`src/rtl/pac_fetch_pkg.sv`:
```
// Shared types for the PC fetch path: FSM states, buffered fetch entry, and
// the word-alignment helper.
package pac_fetch_pkg;

  typedef enum logic [1:0] {
    IDLE  = 2'd0,
    REQ   = 2'd1,
    FAULT = 2'd2
  } fetch_state_t;

  typedef struct packed {
    logic [31:0] pc;
    logic [31:0] instr;
  } fetch_entry_t;

  localparam logic [1:0] WORD_ALIGN_MASK = 2'b11;

  function automatic logic is_aligned(input logic [31:0] addr);
    return (addr[1:0] & WORD_ALIGN_MASK) == 2'b00;
  endfunction

endpackage

```
`src/rtl/fetch_fifo.sv`:
```
// Small power-of-two FIFO of {pc, instr} pairs; flush empties it at the edge.
module fetch_fifo
  import pac_fetch_pkg::*;
#(
  parameter int DEPTH = 2,
  localparam int AW = $clog2(DEPTH),
  localparam int CW = AW + 1
) (
  input  logic         clk,
  input  logic         rst,
  input  logic         push,
  input  fetch_entry_t wdata,
  input  logic         pop,
  input  logic         flush,
  output fetch_entry_t head,
  output logic [CW-1:0] count,
  output logic         full,
  output logic         empty
);

  fetch_entry_t  mem [DEPTH];
  logic [AW-1:0] wp, rp;
  logic          do_push, do_pop;

  assign empty   = (count == '0);
  assign full    = (count == CW'(DEPTH));
  assign do_pop  = pop && !empty;
  // a pop frees the slot the same cycle, so push-on-full with pop is legal
  assign do_push = push && !flush && (!full || do_pop);
  assign head    = mem[rp];

  always_ff @(posedge clk) begin
    if (rst || flush) begin
      wp    <= '0;
      rp    <= '0;
      count <= '0;
    end else begin
      if (do_push) wp <= wp + 1'b1;
      if (do_pop)  rp <= rp + 1'b1;
      count <= count + CW'(do_push) - CW'(do_pop);
    end
  end

  always_ff @(posedge clk) begin
    if (rst) begin
      for (int i = 0; i < DEPTH; i++) mem[i] <= '0;
    end else if (do_push) begin
      mem[wp] <= wdata;
    end
  end

endmodule

```
`src/rtl/pc_fetch_reader.sv`:
```
// Samples the PC, fetches the instruction over a req/ack memory port and
// buffers {pc, instr} pairs for decode; supports flush and sticky faults.
module pc_fetch_reader
  import pac_fetch_pkg::*;
#(
  parameter int          DEPTH    = 2,
  parameter int          TIMEOUT  = 15,
  parameter logic [31:0] RESET_PC = 32'd0
) (
  input  logic        clk,
  input  logic        rst,
  input  logic [31:0] inputPC,
  input  logic        pcValid,
  input  logic        flush,
  output logic [31:0] memAddr,
  output logic        memReq,
  input  logic        memAck,
  input  logic [31:0] memData,
  output logic [31:0] instrOut,
  output logic [31:0] instrPC,
  output logic        instrValid,
  input  logic        instrReady,
  output logic        pcTaken,
  output logic        fetchFault,
  output logic [31:0] lastPC
);

  localparam int CW = $clog2(DEPTH) + 1;
  localparam int TW = $clog2(TIMEOUT + 1);

  fetch_state_t  state, state_nxt;
  logic [TW-1:0] tcnt, tcnt_nxt;
  logic          accept, push, fault_set, room;
  logic [CW-1:0] count;
  logic          full, empty;
  fetch_entry_t  head;

  assign memReq = (state == REQ);
  // the in-flight fetch already owns a slot, so it counts against capacity
  assign room   = !full && ((count + CW'(memReq)) < CW'(DEPTH));

  always_comb begin
    state_nxt = state;
    tcnt_nxt  = tcnt;
    accept    = 1'b0;
    push      = 1'b0;
    fault_set = 1'b0;
    unique case (state)
      IDLE: begin
        if (pcValid && !flush) begin
          if (!is_aligned(inputPC)) begin
            state_nxt = FAULT;
            fault_set = 1'b1;
          end else if (room) begin
            state_nxt = REQ;
            accept    = 1'b1;
          end
        end
      end
      REQ: begin
        if (flush) begin
          state_nxt = IDLE;
          tcnt_nxt  = '0;
        end else if (memAck) begin
          push      = 1'b1;
          state_nxt = IDLE;
          tcnt_nxt  = '0;
        end else if (tcnt == TW'(TIMEOUT - 1)) begin
          state_nxt = FAULT;
          fault_set = 1'b1;
          tcnt_nxt  = '0;
        end else begin
          tcnt_nxt = tcnt + 1'b1;
        end
      end
      FAULT: ;
      default: state_nxt = IDLE;
    endcase
  end

  always_ff @(posedge clk) begin
    if (rst) begin
      state      <= IDLE;
      tcnt       <= '0;
      memAddr    <= '0;
      lastPC     <= RESET_PC;
      pcTaken    <= 1'b0;
      fetchFault <= 1'b0;
    end else begin
      state   <= state_nxt;
      tcnt    <= tcnt_nxt;
      pcTaken <= accept;
      if (accept) begin
        memAddr <= inputPC;
        lastPC  <= inputPC;
      end
      if (fault_set) fetchFault <= 1'b1;
    end
  end

  fetch_fifo #(.DEPTH(DEPTH)) u_fifo (
    .clk   (clk),
    .rst   (rst),
    .push  (push),
    .wdata ('{pc: memAddr, instr: memData}),
    .pop   (instrValid && instrReady),
    .flush (flush),
    .head  (head),
    .count (count),
    .full  (full),
    .empty (empty)
  );

  assign instrValid = !empty;
  assign instrOut   = head.instr;
  assign instrPC    = head.pc;

endmodule

```
`config.mk`:
```
export PLATFORM = asap7
export DESIGN_NAME = pc_fetch_reader
export DESIGN_NICKNAME = d
export VERILOG_FILES = /design/src/rtl/pac_fetch_pkg.sv /design/src/rtl/fetch_fifo.sv /design/src/rtl/pc_fetch_reader.sv
export SDC_FILE = /design/constraint.sdc
export NUM_CORES = 1
export LEC_CHECK = 0
export BUFFER_PORTS_ARGS = -buffer_cell BUFx2_ASAP7_75t_R
export CAP_MARGIN = 20
export CELL_PAD_IN_SITES_DETAIL_PLACEMENT = 0
export CELL_PAD_IN_SITES_GLOBAL_PLACEMENT = 1
export CORE_UTILIZATION = 35
export CORNER = WC
export CTS_CLUSTER_SIZE = 24
export DETAILED_ROUTE_END_ITERATION = 10
export GPL_TIMING_DRIVEN = 1
export MAX_ROUTING_LAYER = M5
export PLACE_DENSITY_LB_ADDON = 0.25
export SYNTH_ARGS = -nofsm -noshare
export SYNTH_HDL_FRONTEND = slang
export SYNTH_SLANG_ARGS = --single-unit
```
`constraint.sdc`:
```
# times in ps, capacitances in fF
create_clock -name clk -period 1031 [get_ports clk]
set_input_delay 103.1 -clock clk [delete_from_list [all_inputs] [get_ports clk]]
set_output_delay 103.1 -clock clk [all_outputs]
set_load 0.5 [all_outputs]
```
==> results by group, run 1 <==
Critical path
  • R2R setup slack: 401 ps
  • CP Max Fanout: 80
  • Crit Path Category: reg -> out
  • CP Launch Type: register
  • Reg2reg start: state[0]$_SDFFE_PP0P_
  • WP data arrival: 584 ps
  • CP Capture Type: primary output
  • Worst endpoint required time: 928 ps

Synthesis
  • Gate count of the mapped netlist: 974
  • Async set or reset register ratio after synthesis: 0%
  • Synth Flop Type: DFFHQNx1
  • Yosys top cell area share: 40.8%
  • Net Count, Synth: 1044
  • Yosys top cell by area: DFFHQNx1
  • Most instantiated library cell after synthesis: DFFHQNx1
  • Avg Cell Area, Syn: 0.127 um2
  • Top cells by count, synth: DFFHQNx1, INVx1, NAND2x1, BUFx2, OA21x2
  • Synthesized area: 124 um2
  • Synth area leaders: DFFHQNx1, NAND2x1, OA21x2
  • Synth unique cells: 36
  • Sequential area share after synthesis: 40.8%
  • Ys Warns: 1
  • Yosys reg bits: 173

STA
  • WHS: 9.11 ps
  • Final Cycle Share: 66.7%
  • Setup WS post-layout: 344 ps
  • Clock Skew: 8.81 ps
  • Final TNS setup: 0 ps
  • Max Fclk: 1.45 GHz
  • Final Slew Violations: 0
  • Final setup violation count: 0
  • RSZ-0062 raised after global routing: false
  • Post-layout min period: 687 ps
  • Final Hold Vio Count: 0
  • Slew margin rel.: 19.3%
  • Worst slew pin tran: 258 ps

Place
  • Placed Cells incl. Taps: 1182
  • Final GP Congestion: 0.563
  • Pre-CTS WS: 370 ps
  • Post-DP HPWL: 1790 um
  • Placed Area: 130 um2
  • Buffers on Ports: 201

Clock tree
  • CTS Sinks: 173
  • CTS Buffer Depth: 2
  • CTS tree: built
  • Root Driver: BUFx4
  • Later-pin clock latency in the skew report: 126 ps
  • Total CTS buffers: 17
  • CTS H-Tree Depth: 4
  • Cts repair resizes: 0
  • Reg clk slew, reported paths: 26 ps

Cells and area
  • Share of layout cells above drive strength 1: 43.5%
  • Fin util: 39.4%
  • Final nets: 1151
  • Diodes inserted: 0
  • Final cell count without fillers: 1231
  • Design Area, Final: 138 um2
  • Area grow syn2layout: 11.4%

Floorplanning
  • Die extent in y: 20.8 um
  • Initial Utilization: 35.4%
  • Die area: 432 um2
  • Io pins: 202
  • Die X-Extent: 20.8 um
  • Core Region: 349 um2
  • FP Rows: 69

Hold path
  • Min-delay src: memData[14]
  • Worst hold path type: in -> reg

Route
  • DR WL/cell: 2.24 um
  • WL M4: 183 um
  • Remaining antenna violation count after routing: 0
  • DRT Pass-1 Iters: 3
  • M2 Wirelength: 1260 um
  • M3 wire length: 1210 um
  • Via count: 8487
  • Vias per cell: 6.89
  • Detailed Route WL: 2750 um
  • Initial drt markers: 185
  • DRC viols: 0

Power
  • PwrDens: 2380 mW/mm2
  • Static leakage: 2040 nW
  • Total power draw: 0.327 mW
  • Worst vdd ir: 1.20 mV

GRT
  • Gr ovfl total: 0
  • Tot GR Track Use: 9.93%
  • Vias in the first global route: 7818
  • Largest net degree at the start of global routing: 81
  • First-pass GRT wire length: 4170 um

Job
  • Max-Cap Viols: 0

Run status
  • Status: completed
## final timing paths
check,cells past startpoint,endpoint
hold reg to reg,1,u_fifo.mem[0][33]$_SDFFCE_PN0P_
setup / recovery,4,instrOut[15]
setup reg to reg,5,u_fifo.mem[0][52]$_SDFFCE_PN0P_
hold / removal,2,u_fifo.mem[0][14]$_SDFFCE_PN0P_
## kinds of logic (layout without fill, tap and decap cells)
group                  after synthesis  after routing  synth area share [%]
buffers and inverters              287            406                  15.8
AND/OR/NAND/NOR                    266            266                  19.9
AO/OA/AOI/OAI                      247            247                  23.4
flip-flops                         173            173                  40.8
XOR/XNOR                             1              1                 0.130
## cells in the final DEF, fill, tap and decap left out, types with 7 or more instances in the layout
cell,n
AO21x2,60
INVx1,140
AND4x1,68
BUFx10,17
AO22x2,30
BUFx2,228
DFFHQNx1,172
OA211x2,36
NOR2x1,70
AO21x1,7
NAND2x1,99
OAI22x1,33
OA21x2,71
## registers in the layout, summed over array words and instances, names as in the netlist, 2 cells and up, named ones only
| register | count |
|---|---|
| lastPC | 32 |
| state | 2 |
| tcnt | 4 |
| u_fifo.count | 2 |
| u_fifo.mem | 128 |
## routing by layer
layer  up-vias  GRT usage [%]  share of wire (%)
M1        3390              -                  -
M2        4591           18.8                 46
M3         394           13.9                 44
M4         112           2.36                6.6
M5           0           2.37                3.9
M6           0              -                  0
M7           -              -                  0
## critical path, cell delays in order (launching register included)
cell and delay, ps:
DFFHQNx3 208, BUFx6f 108, NAND2x1 40, OA21x2 38, BUFx2 27
## power breakdown
group          total (mW)  internal [mW]  switching [mW]
logic              0.0191        0.00834         0.00930
registers           0.160          0.158         0.00153
clock network       0.148         0.0852          0.0622
## final cells by class
| cell class | count | area [um2] |
|---|---|---|
| clock inverters | 8 | 0.991 |
| multi-input cells | 514 | 53.6 |
| fillers | 1820 | 211 |
| flip-flops and latches | 173 | 50.5 |
| repair buffers | 232 | 17.1 |
| inverters | 143 | 6.33 |
| well taps | 138 | 4.02 |
| clock buffers | 23 | 5.07 |
## timing repair
item | in CTS | in global routing
hold buffers | 0 | 18
setup buffers | 0 | 0
endpoints found under the hold margin | 0 | 18
(Power assumes the default switching activity.)
==> run 2, diff against run 1 <==
--- a/config.mk
+++ b/config.mk
@@ -5,6 +5,7 @@
 export SDC_FILE = /design/constraint.sdc
 export NUM_CORES = 1
 export LEC_CHECK = 0
+export ABC_AREA = 1
 export BUFFER_PORTS_ARGS = -buffer_cell BUFx2_ASAP7_75t_R
 export CAP_MARGIN = 20
 export CELL_PAD_IN_SITES_DETAIL_PLACEMENT = 0
==> constraint.sdc (replaced) <==
# times in ps, capacitances in fF
create_clock -name clk -period 595 [get_ports clk]
set_input_delay 59.5 -clock clk [delete_from_list [all_inputs] [get_ports clk]]
set_output_delay 59.5 -clock clk [all_outputs]
set_load 0.5 [all_outputs]
==> run 2 against run 1 <==
  * Non-clock buffer count rose by 131
  * Clock power grew 69%
  * Highest routed layer unchanged
  * Final cell count is 17% higher
  * Sequential power rose by 71%
  * Clock-buffer cell count rose by 4
  * Critical endpoint is now instrPC[28]
  * Clock skew fell by 0.79 ps
==> results by group, run 2 <==
Clock tree
  • CTS Buffer Depth: 2 (unchanged)
  • Cts repair resizes: 0 (unchanged)
  • Later-pin clock latency in the skew report: 130 ps (was 126 ps)
  • Root Driver: BUFx4 (unchanged)
  • CTS H-Tree Depth: 4 (unchanged)
  • Total CTS buffers: 17 (unchanged)
  • Reg clk slew, reported paths: 25 ps (was 26 ps)
  • CTS Sinks: 173 (unchanged)
  • CTS tree: built (unchanged)

Critical path
  • Delay of the slowest critical-path stage: 159 ps (was 208 ps)
  • WP data arrival: 498 ps (was 584 ps)
  • Crit-path cells: BUFx3 > NOR2x1 > AO21x1 > BUFx2 (was BUFx6f > NAND2x1 > OA21x2 > BUFx2)
  • Worst endpoint required time: 536 ps (was 928 ps)
  • CP Capture Type: primary output (unchanged)
  • CP Launch Type: register (unchanged)
  • Crit Path Category: reg -> out (unchanged)
  • Reg2reg start: state[1]$_SDFFE_PP0P_ (was state[0]$_SDFFE_PP0P_)
  • Slowest CP cell: DFFHQNx3 (unchanged)
  • CP Max Fanout: 26 (was 80)

STA
  • Clock Skew: 8.02 ps (was 8.81 ps)
  • Final Cycle Share: 93.6%
  • Final TNS setup: 0 ps (unchanged)
  • Max Fclk: 1.79 GHz
  • Slew margin rel.: 30.0% (was 19.3%)
  • Final Slew Violations: 0 (unchanged)
  • Post-layout min period: 557 ps
  • RSZ-0062 raised after global routing: false (unchanged)
  • Worst slew pin tran: 224 ps (was 258 ps)
  • Final Hold Vio Count: 0 (unchanged)
  • Final setup violation count: 0 (unchanged)

Cells and area
  • Share of layout cells above drive strength 1: 32.0% (was 43.5%)
  • Largest reg by FF count: u_fifo.mem (unchanged)
  • Top flop regs: u_fifo.mem: 128 flops, lastPC: 32 flops, tcnt: 4 flops (unchanged)
  • Max reg flops: 128 (unchanged)
  • Diodes inserted: 0 (unchanged)
  • Most common cell after layout, fill and taps aside: BUFx2 (unchanged)
  • Area grow syn2layout: 19.6% (was 11.4%)
  • Most frequent cells in the layout: BUFx2, NAND3x1, DFFHQNx1 (was BUFx2, DFFHQNx1, INVx1)
  • Final nets: 1355 (was 1151)

Hold path
  • Min-delay src: pcValid (was memData[14])
  • Worst hold path type: in -> reg (unchanged)

Power
  • Worst vdd ir: 1.30 mV (was 1.20 mV)
  • Total power draw: 0.572 mW (was 0.327 mW)
  • PwrDens: 3450 mW/mm2 (was 2380 mW/mm2)
  • Static leakage: 2070 nW (was 2040 nW)

Place
  • Buffers on Ports: 201 (unchanged)
  • Post-DP HPWL: 2050 um (was 1790 um)
  • Final GP Congestion: 0.549 (was 0.563)

Synthesis
  • Async set or reset register ratio after synthesis: 0% (unchanged)
  • Top cells by count, synth: NAND3x1, DFFHQNx1, INVx1, NAND2x1, OAI21x1 (was DFFHQNx1, INVx1, NAND2x1, BUFx2, OA21x2)
  • Ys Warns: 1 (unchanged)
  • Yosys top cell by area: DFFHQNx1 (unchanged)
  • Gate count of the mapped netlist: 1012 (was 974)
  • Yosys top cell area share: 36.4% (was 40.8%)
  • Net Count, Synth: 1082 (was 1044)
  • Synth unique cells: 23 (was 36)
  • Most instantiated library cell after synthesis: NAND3x1 (was DFFHQNx1)
  • Synth area leaders: DFFHQNx1, NAND3x1, OAI21x1 (was DFFHQNx1, NAND2x1, OA21x2)
  • Synthesized area: 139 um2 (was 124 um2)
  • Synth Flop Type: DFFHQNx1 (unchanged)
  • Sequential area share after synthesis: 36.4% (was 40.8%)
  • Yosys reg bits: 173 (unchanged)
  • Avg Cell Area, Syn: 0.137 um2 (was 0.127 um2)

GRT
  • Largest net degree at the start of global routing: 39 (was 81)
  • Tot GR Track Use: 10.1% (was 9.93%)
  • Vias in the first global route: 8954 (was 7818)
  • First-pass GRT wire length: 4690 um (was 4170 um)
  • Gr ovfl total: 0 (unchanged)

Route
  • WL M4: 182 um (was 183 um)
  • DRT Pass-1 Iters: 4 (was 3)
  • DRC viols: 0 (unchanged)
  • Vias per cell: 6.34 (was 6.89)
  • Uppermost layer routed: M5 (unchanged)
  • Remaining antenna violation count after routing: 0 (unchanged)
  • M2 Wirelength: 1310 um (was 1260 um)
  • M3 wire length: 1380 um (was 1210 um)
  • Via count: 9161 (was 8487)
  • Initial drt markers: 133 (was 185)
  • Detailed Route WL: 2970 um (was 2750 um)
  • DR WL/cell: 2.06 um (was 2.24 um)

Floorplanning
  • Io pins: 202 (unchanged)
  • Die extent in y: 21.9 um (was 20.8 um)
  • Core Region: 392 um2 (was 349 um2)
  • Die X-Extent: 21.9 um (was 20.8 um)
  • Initial Utilization: 35.4% (about the same)
  • Die area: 480 um2 (was 432 um2)
  • FP Rows: 73 (was 69)

Run status
  • Status: completed (unchanged)

Job
  • Max-Cap Viols: 0 (unchanged)
[run 2: cell count changes in the layout (fill, tap and decap cells not counted), sizes merged, moves of 36 or more]
cell,change
OA21,-64
AND4,-68
NAND3,+196
OAI21,+99
OA211,-36
AOI21,+38
BUF,+135
[run 2: power by group]
group,leakage (nW),internal (mW),switching [mW]
registers,435,0.273,0.000619
logic,1520,0.0197,0.0264
clock network,115,0.147,0.103
total,2070,0.440,0.130
[run 2: logic make-up (layout without fill, tap and decap cells)]
family                    after synthesis  after routing  share of synthesized area, %
and+or+nand+nor                       393            393                          35.4
DFF                                   173            173                          36.4
buffers and inverters                 227            513                          11.2
AOI/OAI and AO/OA                     215            215                          16.6
xor gates and xnor gates                4              4                         0.462
[run 2: final timing paths]
check        cells past startpoint  slack, ps                               to
max                              4         38                      instrPC[28]
max reg2reg                      8        113  u_fifo.mem[0][19]$_SDFFCE_PN0P_
min reg2reg                      1         79  u_fifo.mem[1][13]$_SDFFCE_PN0P_
min                              4         10               pcTaken$_SDFF_PP0_
[run 2: repair_timing]
item                                    4_1_cts  5_1_grt
endpoints found under the setup margin        0        0
endpoints found under the hold margin       103        0
setup buffers                                 0        0
hold buffers                                133        0
[run 2: final cells by class]
type,count,area (um2)
clock buffer,27,5.29
clock inverter,5,0.423
fill,1992,226
inverter,118,5.23
multi-input combinational,612,72.7
sequential,173,50.5
tap,146,4.26
timing repair buffer,363,27.5
[run 2: per-layer routing]
layer / track usage (%) / vias up
M1: - / 3783
M2: 18.1 / 4912
M3: 14.8 / 337
M4: 2.61 / 129
M5: 2.58 / 0
M6: - / 0
M7: - / -
[run 2: stage by stage]
step | setup WS, ps | cell area, um2 | hold WS [ps] | std cells | utilization, %
finish | 37.8 | 166 | 9.74 | 1444 | 42.4
global route | 5.23 | 166 | 2.96 | 1444 | 42.4
CTS | 24.3 | 166 | 0.999 | 1444 | 42.4
detailed placement | 122 | 151 | 79.7 | 1279 | 38.4
global placement | 131 | 151 | 79.0 | 1279 | 38.4
floorplan | 186 | 139 | 73.5 | 1012 | -
[run 2: critical path: cells and delay by family (launching register included)]
family | cells | cell delay, ps
flops | 1 | 159
buf+inv | 2 | 124
compound gates | 1 | 39
simple gates | 1 | 33
==> run 3, diff against run 2 <==
--- a/config.mk
+++ b/config.mk
@@ -7,7 +7,6 @@
 export LEC_CHECK = 0
 export ABC_AREA = 1
 export BUFFER_PORTS_ARGS = -buffer_cell BUFx2_ASAP7_75t_R
-export CAP_MARGIN = 20
 export CELL_PAD_IN_SITES_DETAIL_PLACEMENT = 0
 export CELL_PAD_IN_SITES_GLOBAL_PLACEMENT = 1
 export CORE_UTILIZATION = 35
==> constraint.sdc (replaced) <==
# times in ps, capacitances in fF
create_clock -name clk -period 580 [get_ports clk]
set_input_delay 58 -clock clk [delete_from_list [all_inputs] [get_ports clk]]
set_output_delay 58 -clock clk [all_outputs]
set_load 0.5 [all_outputs]
==> run 3 against run 2 <==
  * Sequential share of layout area fell by 0.080 points
  * Clock-buffer cell count fell by 4
  * Clock skew fell by 0.73 ps
  * Via count rose by 2.0%
  * Critical path depth did not move
  * Critical endpoint is now instrPC[20]
==> results by group, run 3 (synthesized netlist as in run 2, its figures left out) <==
Critical path
  • WP data arrival: 482 ps (was 498 ps)
  • Slowest CP cell: DFFHQNx3 (unchanged)
  • Crit Path Category: reg -> out (unchanged)
  • Worst endpoint required time: 522 ps (was 536 ps)
  • R2R setup slack: 91 ps (was 113 ps)
  • CP Launch Type: register (unchanged)
  • Critical path's top delay family: flip-flops (unchanged)
  • Crit path buffers/inverters: 2 (unchanged)
  • Reg2reg start: state[1]$_SDFFE_PP0P_ (unchanged)
  • CP Capture Type: primary output (unchanged)
  • Crit-path cells: BUFx6f > NOR2x1 > AO21x1 > BUFx2 (was BUFx3 > NOR2x1 > AO21x1 > BUFx2)
  • Delay of the slowest critical-path stage: 155 ps (was 159 ps)
  • Worst reg2reg path endpoint: u_fifo.mem[0][19]$_SDFFCE_PN0P_ (unchanged)
  • CP Max Fanout: 36 (was 26)
  • R2R depth: 8 (unchanged)

Place
  • Placed Area: 151 um2 (about the same)
  • Post-DP HPWL: 2070 um (was 2050 um)
  • Final GP Congestion: 0.552 (was 0.549)
  • Buffers on Ports: 201 (unchanged)

Floorplanning
  • Core Region: 392 um2 (unchanged)
  • Io pins: 202 (unchanged)
  • Die extent in y: 21.9 um (unchanged)
  • Die X-Extent: 21.9 um (unchanged)
  • Initial Utilization: 35.4% (unchanged)
  • FP Rows: 73 (unchanged)
  • Die area: 480 um2 (unchanged)

GRT
  • First-pass GRT wire length: 4730 um (was 4690 um)
  • Gr ovfl total: 0 (unchanged)
  • Largest net degree at the start of global routing: 40 (was 39)
  • Tot GR Track Use: 10.2% (was 10.1%)
  • Vias in the first global route: 9118 (was 8954)

Route
  • Remaining antenna violation count after routing: 0 (unchanged)
  • DRC viols: 0 (unchanged)
  • Initial drt markers: 113 (was 133)
  • DRT Pass-1 Iters: 3 (was 4)
  • DR WL/cell: 2.11 um (was 2.06 um)
  • Detailed Route WL: 3050 um (was 2970 um)
  • Vias per cell: 6.45 (was 6.34)
  • Via count: 9346 (was 9161)

STA
  • Post-layout min period: 540 ps
  • Clock Skew: 7.29 ps (was 8.02 ps)
  • Final Cycle Share: 93.2%
  • Worst slew pin tran: 255 ps (was 224 ps)
  • Final Hold Vio Count: 0 (unchanged)
  • Final setup violation count: 0 (unchanged)
  • RSZ-0062 raised after global routing: false (unchanged)
  • Slew margin rel.: 20.4% (was 30.0%)
  • WHS: 14.7 ps (was 9.74 ps)
  • Max Fclk: 1.85 GHz
  • Final Slew Violations: 0 (unchanged)
  • Final TNS setup: 0 ps (unchanged)

Clock tree
  • Later-pin clock latency in the skew report: 130 ps (about the same)
  • Cts repair resizes: 0 (unchanged)
  • CTS Buffer Depth: 2 (unchanged)
  • CTS H-Tree Depth: 4 (unchanged)
  • Total CTS buffers: 17 (unchanged)
  • Reg clk slew, reported paths: 25 ps (about the same)
  • CTS Sinks: 173 (unchanged)
  • Root Driver: BUFx4 (unchanged)
  • CTS tree: built (unchanged)

Power
  • Combinational share of power: 8.3% (about the same)
  • Worst vdd ir: 1.85 mV (was 1.30 mV)
  • Static leakage: 2080 nW (was 2070 nW)
  • Switching pwr: 0.140 mW (was 0.130 mW)
  • Reg power frac: 47.7% (was 48.0%)
  • Total power draw: 0.590 mW (was 0.572 mW)
  • Sw Share: 23.6% (was 22.7%)
  • Internal Power: 0.449 mW (was 0.440 mW)
  • PwrDens: 3550 mW/mm2 (was 3450 mW/mm2)
  • Clock power share: 44.0% (was 43.7%)

Hold path
  • Hold Path Stages: 4 (unchanged)
  • Min-delay src: instrReady (was pcValid)
  • Worst hold path type: in -> reg (unchanged)

Cells and area
  • Largest reg by FF count: u_fifo.mem (unchanged)
  • Area grow syn2layout: 19.9% (was 19.6%)
  • Most frequent cells in the layout: BUFx2, NAND3x1, DFFHQNx1 (unchanged)
  • Fin util: 42.5% (was 42.4%)
  • Share of layout cells above drive strength 1: 32.3% (was 32.0%)
  • Diodes inserted: 0 (unchanged)
  • Max reg flops: 128 (unchanged)
  • Design Area, Final: 166 um2 (about the same)
  • Final nets: 1359 (was 1355)
  • Most common cell after layout, fill and taps aside: BUFx2 (unchanged)
  • Top flop regs: u_fifo.mem: 128 flops, lastPC: 32 flops, tcnt: 4 flops (unchanged)

Run status
  • Status: completed (unchanged)

Job
  • Max-Cap Viols: 0 (unchanged)
[run 3: changes by cell type in the layout (fill, tap and decap cells not counted), sizes merged]
cell,previous run,this run
INV,123,127
[run 3: what timing repair did]
action	in CTS	in global routing
hold buffers	134	0
setup buffers	0	0
setup endpoints to repair	0	0
endpoints found under the hold margin	104	0
[run 3: final cells by class]
type | count | area [um2]
flip-flops and latches | 173 | 50.5
inverters | 118 | 5.23
fillers | 2007 | 225
well taps | 146 | 4.26
multi-input cells | 612 | 72.7
clock buffers | 23 | 4.97
clock inverters | 9 | 0.802
repair buffers | 367 | 27.9
[run 3: through the flow]
stage | std cells | worst slack, ps
after global placement | 1282 | 104
after global routing | 1448 | 8.64
final | 1448 | 39.7
after detailed placement | 1282 | 91.4
after floorplan | 1012 | 171
after CTS | 1448 | 28.3
[run 3: metal layers]
metal	wire [um]	track usage [%]
M2	1360	18.5
M3	1420	14.9
M4	168	2.40
M5	109	2.53
M6	0	-
M7	0	-
[run 3: power by group through the flow]
| stage | Sequential [mW] | Clock [mW] | Combinational [mW] |
|---|---|---|---|
| global placement | 0.291 | 0 | 0.0380 |
| finish | 0.281 | 0.260 | 0.0491 |
| detailed placement | 0.291 | 0 | 0.0380 |
| floorplan | 0.291 | 0 | 0.0248 |
| CTS | 0.281 | 0.265 | 0.0497 |
| global route | 0.281 | 0.274 | 0.0519 |
[run 3: worst reg2reg max path, stage by stage, from the launching register on]
cell,delay [ps]
DFFHQNx1,100
INVx3,30
NOR2x2,41
NAND2x2,50
NOR2x2,33
NAND2x1,74
BUFx5,88
NAND3x1,30
NAND2x1,19
[run 3: how the worst max path moves through the flow]
stage                                      from                               to  cells past startpoint
after global placement    state[1]$_SDFFE_PP0P_  u_fifo.mem[0][23]$_SDFFCE_PN0P_                      8
after floorplan           state[1]$_SDFFE_PP0P_  u_fifo.mem[0][43]$_SDFFCE_PN0P_                      9
after CTS                              register                      instrPC[20]                      4
after global routing                   register                      instrPC[20]                      4
final                                  register                      instrPC[20]                      4
after detailed placement  state[1]$_SDFFE_PP0P_  u_fifo.mem[0][23]$_SDFFCE_PN0P_                      8
